<file path="src/rtl/crossbar_sync_if.sv">
// crossbar_sync_if
//   Command/status bundle of the crossbar configuration port.
//   master : drives cmd_valid/cmd_op/cmd_from/cmd_to; observes cmd_ready, cmd_err, busy
//   slave  : the crossbar itself
//   A      : width of the cmd_from / cmd_to lane indices
interface crossbar_sync_if #(
  parameter int A = 8
) ();
  logic         cmd_valid;
  logic         cmd_ready;
  logic [1:0]   cmd_op;
  logic [A-1:0] cmd_from;
  logic [A-1:0] cmd_to;
  logic         cmd_err;
  logic         busy;

  modport master (
    output cmd_valid, cmd_op, cmd_from, cmd_to,
    input  cmd_ready, cmd_err, busy
  );

  modport slave (
    input  cmd_valid, cmd_op, cmd_from, cmd_to,
    output cmd_ready, cmd_err, busy
  );
endinterface

</file>
<file path="src/rtl/crossbar_sync.sv">
// crossbar_sync
//   Synchronous IN x OUT crossbar of DW-bit lanes. Each output column holds
//   an IN-bit connection mask; an output lane is the registered OR of every
//   input lane enabled in its mask. Masks are edited through a valid/ready
//   command port (CONNECT, DISCONNECT, CLEAR_COL, CLEAR_ALL sweep).
// Ports
//   clk, reset_n : clock, asynchronous active-low reset
//   in           : IN*DW input lanes, lane j = in[j*DW +: DW]
//   out          : OUT*DW registered output lanes
//   rd_to        : readback column select
//   rd_mask      : registered mask of column rd_to (zero when out of range)
//   cmd          : command/status interface (slave side)
module crossbar_sync #(
  parameter int DW  = 1,
  parameter int IN  = 8,
  parameter int OUT = 8,
  parameter int A   = 8
) (
  input  logic              clk,
  input  logic              reset_n,
  input  logic [IN*DW-1:0]  in,
  output logic [OUT*DW-1:0] out,
  input  logic [A-1:0]      rd_to,
  output logic [IN-1:0]     rd_mask,
  crossbar_sync_if.slave    cmd
);

  localparam logic [1:0] OP_CONNECT    = 2'd0;
  localparam logic [1:0] OP_DISCONNECT = 2'd1;
  localparam logic [1:0] OP_CLEAR_COL  = 2'd2;
  localparam logic [1:0] OP_CLEAR_ALL  = 2'd3;

  typedef enum logic {
    ST_IDLE  = 1'b0,
    ST_SWEEP = 1'b1
  } state_e;

  state_e                  state_q, state_d;
  logic [A-1:0]            cnt_q, cnt_d;
  logic [OUT-1:0][IN-1:0]  mask_q, mask_d;
  logic [OUT*DW-1:0]       out_q, out_d;
  logic [IN-1:0]           rd_mask_q, rd_mask_d;
  logic                    err_q, err_d;

  logic                    ready_s, busy_s, accept_s;
  logic                    to_bad_s, from_bad_s;
  logic [31:0]             to_ext_s, from_ext_s, rd_ext_s, cnt_ext_s;

  // Indices are widened to 32 bits so the range checks never wrap.
  assign to_ext_s   = 32'(cmd.cmd_to);
  assign from_ext_s = 32'(cmd.cmd_from);
  assign rd_ext_s   = 32'(rd_to);
  assign cnt_ext_s  = 32'(cnt_q);
  assign to_bad_s   = (to_ext_s >= 32'(OUT));
  assign from_bad_s = (from_ext_s >= 32'(IN));
  assign accept_s   = cmd.cmd_valid & ready_s;

  // State register: FSM, sweep counter, masks and all registered outputs.
  always_ff @(posedge clk or negedge reset_n) begin
    if (!reset_n) begin
      state_q   <= ST_IDLE;
      cnt_q     <= '0;
      mask_q    <= '0;
      out_q     <= '0;
      rd_mask_q <= '0;
      err_q     <= 1'b0;
    end else begin
      state_q   <= state_d;
      cnt_q     <= cnt_d;
      mask_q    <= mask_d;
      out_q     <= out_d;
      rd_mask_q <= rd_mask_d;
      err_q     <= err_d;
    end
  end

  // Next-state logic: command decode, mask edits and the CLEAR_ALL sweep.
  always_comb begin
    state_d = state_q;
    cnt_d   = cnt_q;
    mask_d  = mask_q;
    err_d   = 1'b0;
    case (state_q)
      ST_IDLE: begin
        if (accept_s) begin
          case (cmd.cmd_op)
            OP_CONNECT, OP_DISCONNECT: begin
              if (to_bad_s || from_bad_s) begin
                err_d = 1'b1;
              end else begin
                for (int i = 0; i < OUT; i++) begin
                  for (int j = 0; j < IN; j++) begin
                    mask_d[i][j] = ((to_ext_s == 32'(i)) && (from_ext_s == 32'(j)))
                                   ? (cmd.cmd_op == OP_CONNECT) : mask_d[i][j];
                  end
                end
              end
            end
            OP_CLEAR_COL: begin
              if (to_bad_s) begin
                err_d = 1'b1;
              end else begin
                for (int i = 0; i < OUT; i++) begin
                  mask_d[i] = (to_ext_s == 32'(i)) ? '0 : mask_d[i];
                end
              end
            end
            OP_CLEAR_ALL: begin
              state_d = ST_SWEEP;
              cnt_d   = '0;
            end
            default: begin
              state_d = ST_IDLE;
            end
          endcase
        end else begin
          state_d = ST_IDLE;
        end
      end
      ST_SWEEP: begin
        for (int i = 0; i < OUT; i++) begin
          mask_d[i] = (cnt_ext_s == 32'(i)) ? '0 : mask_d[i];
        end
        // The edge that clears the last column also ends the sweep.
        if (cnt_ext_s == 32'(OUT - 1)) begin
          state_d = ST_IDLE;
          cnt_d   = '0;
        end else begin
          cnt_d   = cnt_q + A'(1'b1);
        end
      end
      default: begin
        state_d = ST_IDLE;
        cnt_d   = '0;
      end
    endcase
  end

  // Output decode of the FSM state.
  always_comb begin
    case (state_q)
      ST_IDLE: begin
        ready_s = 1'b1;
        busy_s  = 1'b0;
      end
      ST_SWEEP: begin
        ready_s = 1'b0;
        busy_s  = 1'b1;
      end
      default: begin
        ready_s = 1'b1;
        busy_s  = 1'b0;
      end
    endcase
  end

  // Datapath: OR of connected input lanes per column, and column readback.
  always_comb begin
    out_d     = '0;
    rd_mask_d = '0;
    for (int i = 0; i < OUT; i++) begin
      for (int j = 0; j < IN; j++) begin
        out_d[i*DW +: DW] = out_d[i*DW +: DW] | (in[j*DW +: DW] & {DW{mask_q[i][j]}});
      end
      rd_mask_d = rd_mask_d | (mask_q[i] & {IN{rd_ext_s == 32'(i)}});
    end
  end

  assign out           = out_q;
  assign rd_mask       = rd_mask_q;
  assign cmd.cmd_err   = err_q;
  assign cmd.cmd_ready = ready_s;
  assign cmd.busy      = busy_s;

endmodule

</file>
<file path="src/flat_wrapper.sv">
// flat-port wrapper written by rule: the top's interface ports become plain ports
module crossbar_sync_flat 
#(
  parameter int DW  = 1,
  parameter int IN  = 8,
  parameter int OUT = 8,
  parameter int A   = 8
)
  (clk, reset_n, in, out, rd_to, rd_mask, cmd_cmd_valid, cmd_cmd_op, cmd_cmd_from, cmd_cmd_to, cmd_cmd_ready, cmd_cmd_err, cmd_busy);
  crossbar_sync_if #(.A(A)) cmd_i ();
  input  logic clk;
  input  logic reset_n;
  input  logic [IN*DW-1:0] in;
  output logic [OUT*DW-1:0] out;
  input  logic [A-1:0] rd_to;
  output logic [IN-1:0] rd_mask;
  input wire logic [$bits(cmd_i.cmd_valid)-1:0] cmd_cmd_valid;
  input wire logic [$bits(cmd_i.cmd_op)-1:0] cmd_cmd_op;
  input wire logic [$bits(cmd_i.cmd_from)-1:0] cmd_cmd_from;
  input wire logic [$bits(cmd_i.cmd_to)-1:0] cmd_cmd_to;
  output wire logic [$bits(cmd_i.cmd_ready)-1:0] cmd_cmd_ready;
  output wire logic [$bits(cmd_i.cmd_err)-1:0] cmd_cmd_err;
  output wire logic [$bits(cmd_i.busy)-1:0] cmd_busy;
  assign cmd_i.cmd_valid = cmd_cmd_valid;
  assign cmd_i.cmd_op = cmd_cmd_op;
  assign cmd_i.cmd_from = cmd_cmd_from;
  assign cmd_i.cmd_to = cmd_cmd_to;
  assign cmd_cmd_ready = cmd_i.cmd_ready;
  assign cmd_cmd_err = cmd_i.cmd_err;
  assign cmd_busy = cmd_i.busy;
  crossbar_sync #(.DW(DW), .IN(IN), .OUT(OUT), .A(A)) u_core (.clk(clk), .reset_n(reset_n), .in(in), .out(out), .rd_to(rd_to), .rd_mask(rd_mask), .cmd(cmd_i));
endmodule
</file>
<file path="config.mk">
export PLATFORM = asap7
export DESIGN_NAME = crossbar_sync_flat
export DESIGN_NICKNAME = d
export VERILOG_FILES = /design/src/rtl/crossbar_sync_if.sv /design/src/rtl/crossbar_sync.sv /design/src/flat_wrapper.sv
export SDC_FILE = /design/constraint.sdc
export NUM_CORES = 1
export LEC_CHECK = 0
export ABC_AREA = 1
export BUFFER_PORTS_ARGS = -buffer_cell BUFx2_ASAP7_75t_R
export CAP_MARGIN = 20
export CORE_UTILIZATION = 36
export CORNER = TC
export CTS_CLUSTER_DIAMETER = 40
export DETAILED_ROUTE_END_ITERATION = 6
export SLEW_MARGIN = 30
export SYNTH_ARGS = -nofsm -noshare
export SYNTH_HDL_FRONTEND = slang
export SYNTH_SLANG_ARGS = --single-unit
</file>
<file path="constraint.sdc">
# times in ps, capacitances in fF
create_clock -name clk -period 530 [get_ports clk]
set_clock_uncertainty 20 [all_clocks]
set_input_delay 106 -clock clk [delete_from_list [all_inputs] [get_ports clk]]
set_output_delay 106 -clock clk [all_outputs]
set_load 3 [all_outputs]
</file>
==> results of run 1 <==
-- logic make-up after synthesis --
logic type / after synthesis
compound gates: 222
buf+inv: 209
flops: 90
other cells: 1
simple gates: 474
-- through the flow --
stage	instance area [um2]	util	power, uW	worst slack (ps)
2_1_floorplan	127	-	945	156
3_3_place_gp	133	0.393	1040	98.6
3_5_place_dp	133	0.393	1040	94.6
4_1_cts	135	0.398	1170	118
5_1_grt	135	0.398	1220	90.8
6_report	135	0.398	1170	106
-- report_power, final --
part           switching (uW)  total (uW)  leakage (uW)  internal [uW]
Combinational             515         733        0.0695            218
Sequential               37.9         309        0.0136            271
Clock                    79.8         125       0.00209           45.4
-- cells in the mapped netlist --
cell / number
NAND2x1_ASAP7_75t_R: 187
INVx1_ASAP7_75t_R: 163
NAND3x1_ASAP7_75t_R: 124
NOR2x1_ASAP7_75t_R: 123
OAI21x1_ASAP7_75t_R: 105
DFFASRHQNx1_ASAP7_75t_R: 90
AOI21x1_ASAP7_75t_R: 75
AO22x1_ASAP7_75t_R: 32
BUFx2_ASAP7_75t_R: 19
NOR3x1_ASAP7_75t_R: 11
BUFx3_ASAP7_75t_R: 10
OR4x1_ASAP7_75t_R: 9
BUFx4f_ASAP7_75t_R: 7
AND2x2_ASAP7_75t_R: 6
AO21x1_ASAP7_75t_R: 5
AND3x1_ASAP7_75t_R: 4
AO32x1_ASAP7_75t_R: 4
NAND2x2_ASAP7_75t_R: 4
BUFx6f_ASAP7_75t_R: 3
INVx3_ASAP7_75t_R: 3
OR3x1_ASAP7_75t_R: 3
BUFx4_ASAP7_75t_R: 2
OR2x2_ASAP7_75t_R: 2
BUFx5_ASAP7_75t_R: 1
INVx2_ASAP7_75t_R: 1
NOR2x2_ASAP7_75t_R: 1
OA211x2_ASAP7_75t_R: 1
TIEHIx1_ASAP7_75t_R: 1
-- metal layers --
metal / vias to the layer above / track usage
M1: 3368 / -
M2: 4934 / 0.231
M3: 448 / 0.158
M4: 22 / 0.0170
M5: 0 / 0.0119
M6: 0 / 0
M7: - / 0
-- registers in the layout (all words and copies together) (netlist names) --
signal	cells
u_core.cmd.cmd_err	1
u_core.cnt_q	8
u_core.mask_q	64
u_core.rd_mask	8
u_core.state_q	1
u_core.out	8
-- final timing paths --
check,start,end,slack [ps]
setup / recovery,u_core.state_q$_DFF_PN0_,u_core.mask_q[10]$_DFFE_PN0P_,106
min in group clk,cmd_cmd_valid,u_core.state_q$_DFF_PN0_,42
max in group asynchronous,reset_n,u_core.mask_q[3]$_DFFE_PN0P_,365
hold reg to reg,u_core.cnt_q[7]$_DFFE_PN0P_,u_core.cnt_q[7]$_DFFE_PN0P_,46
setup reg to reg,u_core.state_q$_DFF_PN0_,u_core.mask_q[10]$_DFFE_PN0P_,106
hold / removal,reset_n,u_core.mask_q[56]$_DFFE_PN0P_,23
-- layout by cell type, fill, tap and decap left out --
| cell | instances |
|---|---|
| NAND2x1_ASAP7_75t_R | 187 |
| INVx1_ASAP7_75t_R | 163 |
| NAND3x1_ASAP7_75t_R | 124 |
| NOR2x1_ASAP7_75t_R | 123 |
| OAI21x1_ASAP7_75t_R | 105 |
| DFFASRHQNx1_ASAP7_75t_R | 90 |
| TIEHIx1_ASAP7_75t_R | 90 |
| AOI21x1_ASAP7_75t_R | 75 |
| BUFx2_ASAP7_75t_R | 54 |
| AO22x1_ASAP7_75t_R | 32 |
| NOR3x1_ASAP7_75t_R | 11 |
| OR4x1_ASAP7_75t_R | 9 |
| BUFx4_ASAP7_75t_R | 9 |
| BUFx3_ASAP7_75t_R | 8 |
| INVx3_ASAP7_75t_R | 6 |
| AND2x2_ASAP7_75t_R | 6 |
| AO21x1_ASAP7_75t_R | 5 |
| BUFx6f_ASAP7_75t_R | 5 |
| NAND2x2_ASAP7_75t_R | 4 |
| AND3x1_ASAP7_75t_R | 4 |
| AO32x1_ASAP7_75t_R | 4 |
| OR3x1_ASAP7_75t_R | 3 |
| BUFx10_ASAP7_75t_R | 3 |
| OR2x2_ASAP7_75t_R | 2 |
| INVx5_ASAP7_75t_R | 2 |
| OA211x2_ASAP7_75t_R | 1 |
| NOR2x2_ASAP7_75t_R | 1 |
| CKINVDCx5p33_ASAP7_75t_R | 1 |
| INVx6_ASAP7_75t_R | 1 |
-- critical path, stage by stage, from the launching register on --
cell and delay [ps]:
DFFASRHQNx1_ASAP7_75t_R 104, INVx3_ASAP7_75t_R 48, NOR2x2_ASAP7_75t_R 22, INVx3_ASAP7_75t_R 11, BUFx6f_ASAP7_75t_R 33, AOI21x1_ASAP7_75t_R 38, NOR2x1_ASAP7_75t_R 26, INVx1_ASAP7_75t_R 18
OAI21x1_ASAP7_75t_R 13, NAND2x1_ASAP7_75t_R 15
-- layout make-up --
class | instances | area (um2)
flip-flops and latches | 90 | 34.1
repair buffers | 69 | 5.77
inverters | 167 | 7.42
well taps | 136 | 3.97
multi-input cells | 696 | 77.9
clock inverters | 6 | 0.787
fillers | 1712 | 204
tie cells | 90 | 3.94
clock buffers | 10 | 1.12
==> metrics.md, run 1 <==
| Metric | Value |
|---|---|
| Routed len/inst | `~2.3 um` |
| Area grow syn2layout | `9.50%` |
| Accumulated negative setup slack | `0 ps` |
| M3 Wirelength | `1320 um` |
| Starting utilization of the core area | `0.364` |
| Largest net degree at the start of global routing | `65` |
| Largest family of logic cells by synthesized area | `simple AND/OR/NAND/NOR gates` |
| M4 WL | `264 um` |
| Class of the most critical hold timing path | `input pin to async pin` |
| Part of the Yosys area used for sequential elements | `0.277` |
| Flip-flop and latch count after synthesis | `90` |
| M2 wire length | `1260 um` |
| Post-detailed-placement half-perimeter wirelength | `2100 um` |
| Required time at the worst-slack endpoint | `562 ps` |
| Tmin final | `424 ps` |
| Ports | `56` |
| Crit-path max FO | `64` |
| Achievable frequency | `around 2400 MHz` |
| Max capacitance violation total | `0` |
| Total wirelength of the detailed-routed design | `2860 um` |
| Routed vias | `between 8,000 and 9,000` |
| Die Span Y | `roughly 20 um` |
| Number of standard cells in the layout, taps in and fillers out | `1,264` |
| Basic-gate share of the synthesized area counting and, or, nand and nor cells | `0.419` |
| CP startpoint kind | `register` |
| Worst setup path class | `register to register` |
| Overflow left after global routing | `0` |
| Post-route worst hold slack | `around 23 ps` |
| Critical Path End Type | `register` |
| CTS Buffer Depth | `2` |
| Number of buffers created by CTS | `9` |
| Maximum ir drop on the vdd rail | `0.00257 V` |
| Drt first-iter violations | `approximately 140` |
| Post-route clock period utilization | `0.800` |
| Ratio of cells with drive above 1 in the final layout | `0.0913` |
| Normalized max-slew margin | `0.323` |
| Unique masters post-synth | `28` |
| Number of warning messages in the yosys log | `1` |
| Root Driver | `BUFx4_ASAP7_75t_R` |
| TritonCTS Sinks | `90` |
| Num rows | `68` |
| Hold Buf Count CTS | `0` |
| Result of the run | `complete, no violations` |
| Critical path arrival | `456 ps` |
| Depth of the worst register-to-register path | `9` |
| Post-Syn Instances | `996` |
| Cell Area, Synth | `roughly 120 um2` |
| Remaining number of nets flagged by the antenna check after routing | `0` |
| Antenna fix cells | `0` |
| Synthesized area per cell | `0.124 um2` |
| Area share of fa/ha/maj cells after synthesis | `0` |
| H-tree depth reported by CTS | `3` |
| Worst-Margin Slew | `217 ps` |
| Placer Congestion | `0.580` |
| Max-slew violations | `0` |
| Power density over the cells | `8640 nW/um2` |
| Floorplan die area | `421 um2` |
| Post-synthesis compound-gate area fraction | `0.213` |
| Number of gates given a new drive strength after cts | `0` |
| Area contributors post-synth | `DFFASRHQNx1_ASAP7_75t_R, NAND3x1_ASAP7_75t_R, NAND2x1_ASAP7_75t_R` |
| Worst-skew pair later-pin latency | `71 ps` |
| Number of global-route vias before repair | `7,891` |
| Unrepaired setup endpoints after global routing | `no` |
| Overall global routing resource usage | `0.0856` |
| DRC viols | `0` |
| Die X | `20.5 um` |
| Cell count after placement | `1,248` |
| Final setup violating endpoints | `0` |
| Post-CTS Setup Bufs | `0` |
| CTS tree | `done` |
| Clock transition at the register clock pins on the worst setup and hold paths after CTS | `29 ps` |
| Number of hold violations in the final report | `0` |
| Top Metal Used | `M5` |
| Nets | `1,160` |
| Leakage dissipation | `around 0.085 uW` |
| Area share of the largest cell type after synthesis | `0.277` |
| Parity-gate share of the synthesized area counting xor and xnor cells | `0` |
| First-pass GRT wire length | `4400 um` |
| Number of vias per cell | `just under 7` |
| Area of the core region | `339 um2` |
| Count of port buffers added during placement | `55` |
| Drt first pass iters | `4` |
| Library cell with the largest summed area after synthesis | `DFFASRHQNx1_ASAP7_75t_R` |
Note: power is estimated with default switching activity, not from simulation.
==> inputs of run 2 (changes only) <==
clock period = 390 ps   (was 530 ps; I/O delays follow)
==> run 2 against run 1 <==
Combinational power up 38%; count of clock-buffer cells in the layout unchanged; largest power group unchanged; global-route usage down 0.098 points; non-clock buffer count up 28; worst setup slack worse by 80 ps; power up 37%; final area up 2.5%; via count up 0.28%; core utilization up 0.98 points; sequential share of layout area down 0.61 points; worst hold slack worse by 11 ps.
==> metrics.md, run 2 (synthesized netlist as in run 1, its figures left out) <==
| Metric | Value |
|---|---|
| CP startpoint kind | `register` |
| Multi-input logic area | `just under 80 um2` |
| Number of hold violations in the final report | `0` |
| Drt first-iter violations | `165` |
| Clock transition at the register clock pins on the worst setup and hold paths after CTS | `~33 ps` |
| Largest net degree at the start of global routing | `65` |
| Antenna fix cells | `0` |
| Accumulated negative setup slack | `0 ps` |
| Achievable frequency | `2750 MHz` |
| CTS Buffer Depth | `2` |
| Maximum ir drop on the vdd rail | `0.00445 V` |
| Commonest non-fill, non-tap cells in the layout | `NAND2x1_ASAP7_75t_R, INVx1_ASAP7_75t_R, NAND3x1_ASAP7_75t_R, NOR2x1_ASAP7_75t_R, OAI21x1_ASAP7_75t_R` |
| Final Instance Area | `roughly 140 um2` |
| Placer Congestion | `about 0.56` |
| H-tree depth reported by CTS | `3` |
| Area of the core region | `339 um2` |
| Post-route worst hold slack | `about 13 ps` |
| Cell count after placement | `between 1,000 and 1,500` |
| DRC viols | `0` |
| M3 Wirelength | `1350 um` |
| Top cell family by delay on the critical path | `simple AND/OR/NAND/NOR gates` |
| Filler instances | `approximately 1,800` |
| Max-slew violations | `0` |
| Floorplan die area | `roughly 420 um2` |
| Final setup violating endpoints | `0` |
| Routed len/inst | `2.21 um` |
| GRT M2 Usage | `0.221` |
| Cell with the most instances on the worst path | `NAND2x1_ASAP7_75t_R` |
| Most common cell after layout, fill and taps aside | `NAND2x1_ASAP7_75t_R` |
| Worst setup path class | `register to register` |
| Max capacitance violation total | `0` |
| Cell-by-cell listing of the critical path | `INVx1, NOR2x1, NAND2x1, OAI21x1, NAND2x2, INVx1, NAND2x1, OAI21x1, NAND2x1` |
| Post-layout util | `0.408` |
| Worst-Margin Slew | `roughly 160 ps` |
| Post-route clock period utilization | `0.932` |
| Max reg flops | `64` |
| Remaining number of nets flagged by the antenna check after routing | `0` |
| Ports | `56` |
| Num rows | `68` |
| Class of the most critical hold timing path | `input pin to async pin` |
| Drt first pass iters | `4` |
| Max incr delay on CP | `about 88 ps` |
| Root Driver | `BUFx4_ASAP7_75t_R` |
| Nets | `1,188` |
| TritonCTS Sinks | `90` |
| Area grow syn2layout | `12.2%` |
| Number of global-route vias before repair | `7,777` |
| Number of buffers created by CTS | `9` |
| Leakage dissipation | `0.0913 uW` |
| Normalized max-slew margin | `0.509` |
| Critical Path End Type | `register` |
| First-pass GRT wire length | `4380 um` |
| Tmin final | `364 ps` |
| Post-detailed-placement half-perimeter wirelength | `2150 um` |
| GRT M3 Usage | `0.160` |
| Combined buffer and inverter count along the critical path | `2` |
| Most congested layer reported by global routing | `M2` |
| Critical path arrival | `395 ps` |
| Result of the run | `complete, no violations` |
| Post-CTS Setup Bufs | `0` |
| M4 WL | `between 200 and 250 um` |
| Die X | `around 20 um` |
| Number of gates given a new drive strength after cts | `0` |
| Routed vias | `8,797` |
| Power density over the cells | `11,600 nW/um2` |
| Worst-skew pair later-pin latency | `71 ps` |
| Starting utilization of the core area | `0.364` |
| Die Span Y | `20.5 um` |
| Critical-path cell with the highest stage delay | `DFFASRHQNx1_ASAP7_75t_R` |
| Overall global routing resource usage | `0.0846` |
| Standard cell area after detailed placement | `136 um2` |
| Required time at the worst-slack endpoint | `421 ps` |
| Ratio of cells with drive above 1 in the final layout | `0.113` |
| Unrepaired setup endpoints after global routing | `no` |
| Crit-path max FO | `8` |
| Total wirelength of the detailed-routed design | `2850 um` |
| Overflow left after global routing | `0` |
| GR M4 Demand/Resource | `0.0184` |
| Register cell area after layout | `roughly 34 um2` |
| M2 wire length | `1240 um` |
| Number of vias per cell | `~7` |
| Number of standard cells in the layout, taps in and fillers out | `1,292` |
| CTS tree | `done` |
| Count of port buffers added during placement | `55` |
| Most flop-heavy register | `u_core.mask_q` |
[run 2: cell types whose count changed in the layout (fill, tap and decap cells not counted)]
| cell | change |
|---|---|
| CKINVDCx6p67_ASAP7_75t_R | +2 |
| BUFx6f_ASAP7_75t_R | +6 |
| BUFx2_ASAP7_75t_R | +2 |
| INVx3_ASAP7_75t_R | -2 |
| BUFx3_ASAP7_75t_R | +20 |
[run 2: power by group]
part | switching (uW) | internal (uW)
registers | 48.3 | 368
logic | 710 | 301
clock network | 116 | 56.4
[run 2: cell type report]
| class | instances | share of cell area |
|---|---|---|
| multi-input combinational | 696 | 0.563 |
| sequential | 90 | 0.247 |
| clock buffer | 10 | 0.00716 |
| tie | 90 | 0.0284 |
| timing repair buffer | 97 | 0.0627 |
| inverter | 167 | 0.0536 |
| clock inverter | 6 | 0.00969 |
| tap | 136 | 0.0287 |
[run 2: path summary, 6_finish.rpt]
kind	startpoint	to	slack (ps)	depth (start not counted)
min in group clk	cmd_cmd_valid	u_core.state_q$_DFF_PN0_	13	2
max in group asynchronous	reset_n	u_core.mask_q[11]$_DFFE_PN0P_	221	3
setup / recovery	u_core.cnt_q[3]$_DFFE_PN0P_	u_core.mask_q[60]$_DFFE_PN0P_	26	9
hold / removal	reset_n	u_core.mask_q[52]$_DFFE_PN0P_	13	2
hold reg to reg	u_core.cnt_q[7]$_DFFE_PN0P_	u_core.cnt_q[7]$_DFFE_PN0P_	47	1
setup reg to reg	u_core.cnt_q[3]$_DFFE_PN0P_	u_core.mask_q[60]$_DFFE_PN0P_	26	9
[run 2: stage by stage]
step,power (uW),worst slack (ps)
3_3_place_gp,1430,24.2
4_1_cts,1600,26.8
6_report,1600,26.4
3_5_place_dp,1430,21.0
2_1_floorplan,1280,34.2
5_1_grt,1670,8.66
[run 2: timing repair]
| item | 4_1_cts | 5_1_grt |
|---|---|---|
| endpoints found under the setup margin | 0 | 0 |
| hold buffers | 0 | 1 |
| hold endpoints to repair | 0 | 5 |
[run 2: metal layers]
metal / vias to the layer above / part of all wire
M7: - / 0
M6: 0 / 0
M5: 0 / 0.011
M4: 22 / 0.081
M3: 423 / 0.47
M2: 4928 / 0.43
M1: 3424 / -
[run 2: worst reg2reg max path, stage delays in order (launching register included)]
cell                     delay [ps]
DFFASRHQNx1_ASAP7_75t_R          88
INVx1_ASAP7_75t_R                25
NOR2x1_ASAP7_75t_R               24
NAND2x1_ASAP7_75t_R              20
OAI21x1_ASAP7_75t_R              21
NAND2x2_ASAP7_75t_R              37
INVx1_ASAP7_75t_R                52
NAND2x1_ASAP7_75t_R              32
OAI21x1_ASAP7_75t_R              13
NAND2x1_ASAP7_75t_R              14
==> inputs of run 3 (changes only) <==
SKIP_CTS_REPAIR_TIMING = 1   (was not set)
clock period = 470 ps   (was 390 ps; I/O delays follow)
==> run 3 against run 2 <==
Sequential share of layout area increased by 0.47 points; count of clock-buffer cells in the layout is the same; highest routed layer unchanged; non-clock buffer count decreased by 21; register-to-register slack better by 19 ps; combinational power is 19% lower; power decreased by 18%; critical path depth fell by 1.
==> metrics.md, run 3 (synthesized netlist as in run 1, its figures left out) <==
| Metric | Value |
|---|---|
| Routed vias | `just under 9,000` |
| Area grow syn2layout | `10.1%` |
| Achievable frequency | `2360 MHz` |
| Number of hold violations in the final report | `0` |
| Cell count after placement | `between 1,000 and 1,500` |
| Die Span Y | `20.5 um` |
| Remaining number of nets flagged by the antenna check after routing | `0` |
| Accumulated negative setup slack | `0 ps` |
| Power density over the cells | `9640 nW/um2` |
| Area of the core region | `between 300 and 400 um2` |
| Critical Path End Type | `register` |
| Ratio of cells with drive above 1 in the final layout | `0.0969` |
| Overflow left after global routing | `0` |
| Worst reg-to-reg setup slack | `46 ps` |
| TritonCTS Sinks | `90` |
| Leakage dissipation | `around 0.087 uW` |
| Final setup violating endpoints | `0` |
| Clock transition at the register clock pins on the worst setup and hold paths after CTS | `29 ps` |
| Commonest non-fill, non-tap cells in the layout | `NAND2x1_ASAP7_75t_R, INVx1_ASAP7_75t_R, NAND3x1_ASAP7_75t_R, NOR2x1_ASAP7_75t_R, OAI21x1_ASAP7_75t_R` |
| Worst setup path class | `register to register` |
| Num rows | `68` |
| Class of the most critical hold timing path | `input pin to async pin` |
| Root Driver | `BUFx4_ASAP7_75t_R` |
| Post-route clock period utilization | `0.903` |
| Multi-input logic area | `77.9 um2` |
| Post-layout util | `0.400` |
| M3 Wirelength | `1360 um` |
| First-pass GRT wire length | `4400 um` |
| Post-detailed-placement half-perimeter wirelength | `between 2000 and 2500 um` |
| Crit-path max FO | `21` |
| Most flop-heavy register | `u_core.mask_q` |
| Number of global-route vias before repair | `7,782` |
| Largest net degree at the start of global routing | `53` |
| Required time at the worst-slack endpoint | `approximately 500 ps` |
| Die X | `20.5 um` |
| Count of port buffers added during placement | `55` |
| Max reg flops | `64` |
| H-tree depth reported by CTS | `3` |
| Internal power consumption | `595 uW` |
| Drt first-iter violations | `136` |
| Combinational group share of total power | `0.627` |
| Floorplan die area | `421 um2` |
| Max capacitance violation total | `0` |
| CP startpoint kind | `register` |
| Max incr delay on CP | `102 ps` |
| Starting utilization of the core area | `0.364` |
| Standard cell area after detailed placement | `134 um2` |
| Cell with the most instances on the worst path | `INVx3_ASAP7_75t_R` |
| Top Metal Used | `M5` |
| Drt first pass iters | `4` |
| Nets | `1,167` |
| Placer Congestion | `~0.57` |
| Critical-path cell with the highest stage delay | `DFFASRHQNx1_ASAP7_75t_R` |
| DRC viols | `0` |
| Tmin final | `424 ps` |
| Filler instances | `1,736` |
| Antenna fix cells | `0` |
| CTS Buffer Depth | `2` |
| Critical path arrival | `456 ps` |
| Number of buffers created by CTS | `9` |
| Worst-skew pair later-pin latency | `72 ps` |
| Part of the power in the clock network | `0.107` |
| Unrepaired setup endpoints after global routing | `no` |
| Number of standard cells in the layout, taps in and fillers out | `about 1,300` |
| M2 wire length | `1260 um` |
| Register cell area after layout | `34.1 um2` |
| Max-slew violations | `0` |
| Overall global routing resource usage | `0.0860` |
| Maximum ir drop on the vdd rail | `0.00332 V` |
| Worst-Margin Slew | `~200 ps` |
| Switching power of the nets | `714 uW` |
| Ports | `56` |
| Total wirelength of the detailed-routed design | `2890 um` |
| Share of total power in sequential cells | `0.266` |
| Cell-by-cell listing of the critical path | `INVx3, NOR2x2, INVx3, AOI21x1, NOR3x1, BUFx3, NAND3x1, NAND2x1` |
| Most common cell after layout, fill and taps aside | `NAND2x1_ASAP7_75t_R` |
| Number of vias per cell | `6.97` |
| Sw frac | `0.545` |
| Final Instance Area | `around 140 um2` |
| Normalized max-slew margin | `0.380` |
| CTS tree | `done` |
| Result of the run | `complete, no violations` |
| M4 WL | `242 um` |
| Routed len/inst | `2.28 um` |
## run 3: changes by cell type in the layout (fill, tap and decap cells not counted), sizes merged
| cell | before | now |
|---|---|---|
| BUF | 107 | 86 |
| CKINVDC | 3 | 1 |
| INV | 170 | 172 |
## run 3: through the flow
stage	power (uW)	hold WS (ps)	worst slack (ps)
detailed placement	1170	47.4	56.2
global placement	1170	47.1	57.8
finish	1310	11.0	45.6
floorplan	1070	44.1	108
global route	1360	7.94	31.6
CTS	1310	12.9	55.3
## run 3: path summary, 6_finish.rpt
check                                                 to                         from  cells after the start
setup reg to reg           u_core.mask_q[20]$_DFFE_PN0P_     u_core.state_q$_DFF_PN0_                      8
max in group asynchronous    u_core.cnt_q[2]$_DFFE_PN0P_                      reset_n                      2
setup / recovery           u_core.mask_q[20]$_DFFE_PN0P_     u_core.state_q$_DFF_PN0_                      8
hold reg to reg              u_core.cnt_q[7]$_DFFE_PN0P_  u_core.cnt_q[7]$_DFFE_PN0P_                      1
hold / removal             u_core.mask_q[49]$_DFFE_PN0P_                      reset_n                      1
min in group clk                u_core.state_q$_DFF_PN0_                cmd_cmd_valid                      2
## run 3: layout make-up
class / count / share of cell area
Clock buffer: 10 / 0.00805
Clock inverter: 6 / 0.00591
Inverter: 167 / 0.0547
Multi-Input combinational cell: 696 / 0.574
Sequential cell: 90 / 0.251
Tap cell: 136 / 0.0292
Tie cell: 90 / 0.0290
Timing Repair Buffer: 76 / 0.0479
## run 3: critical path, delay by kind of cell, from the launching register on
kind | cells | cell delay, ps
simple gates | 4 | 86
compound gates | 1 | 31
buf+inv | 3 | 140
flops | 1 | 102
## run 3: metal layers
layer | vias to the layer above | track usage
M1 | 3382 | -
M5 | 0 | 0.0132
M6 | 0 | 0
M3 | 417 | 0.164
M2 | 5042 | 0.221
M4 | 24 | 0.0207
M7 | - | 0
## run 3: power by group through the flow
stage                     sequential, uW  clock (uW)  combinational [uW]
after floorplan                      346           0                 719
after global placement               354           0                 815
after detailed placement             356           0                 819
after CTS                            349         144                 820
after global routing                 353         150                 861
final                                348         141                 820
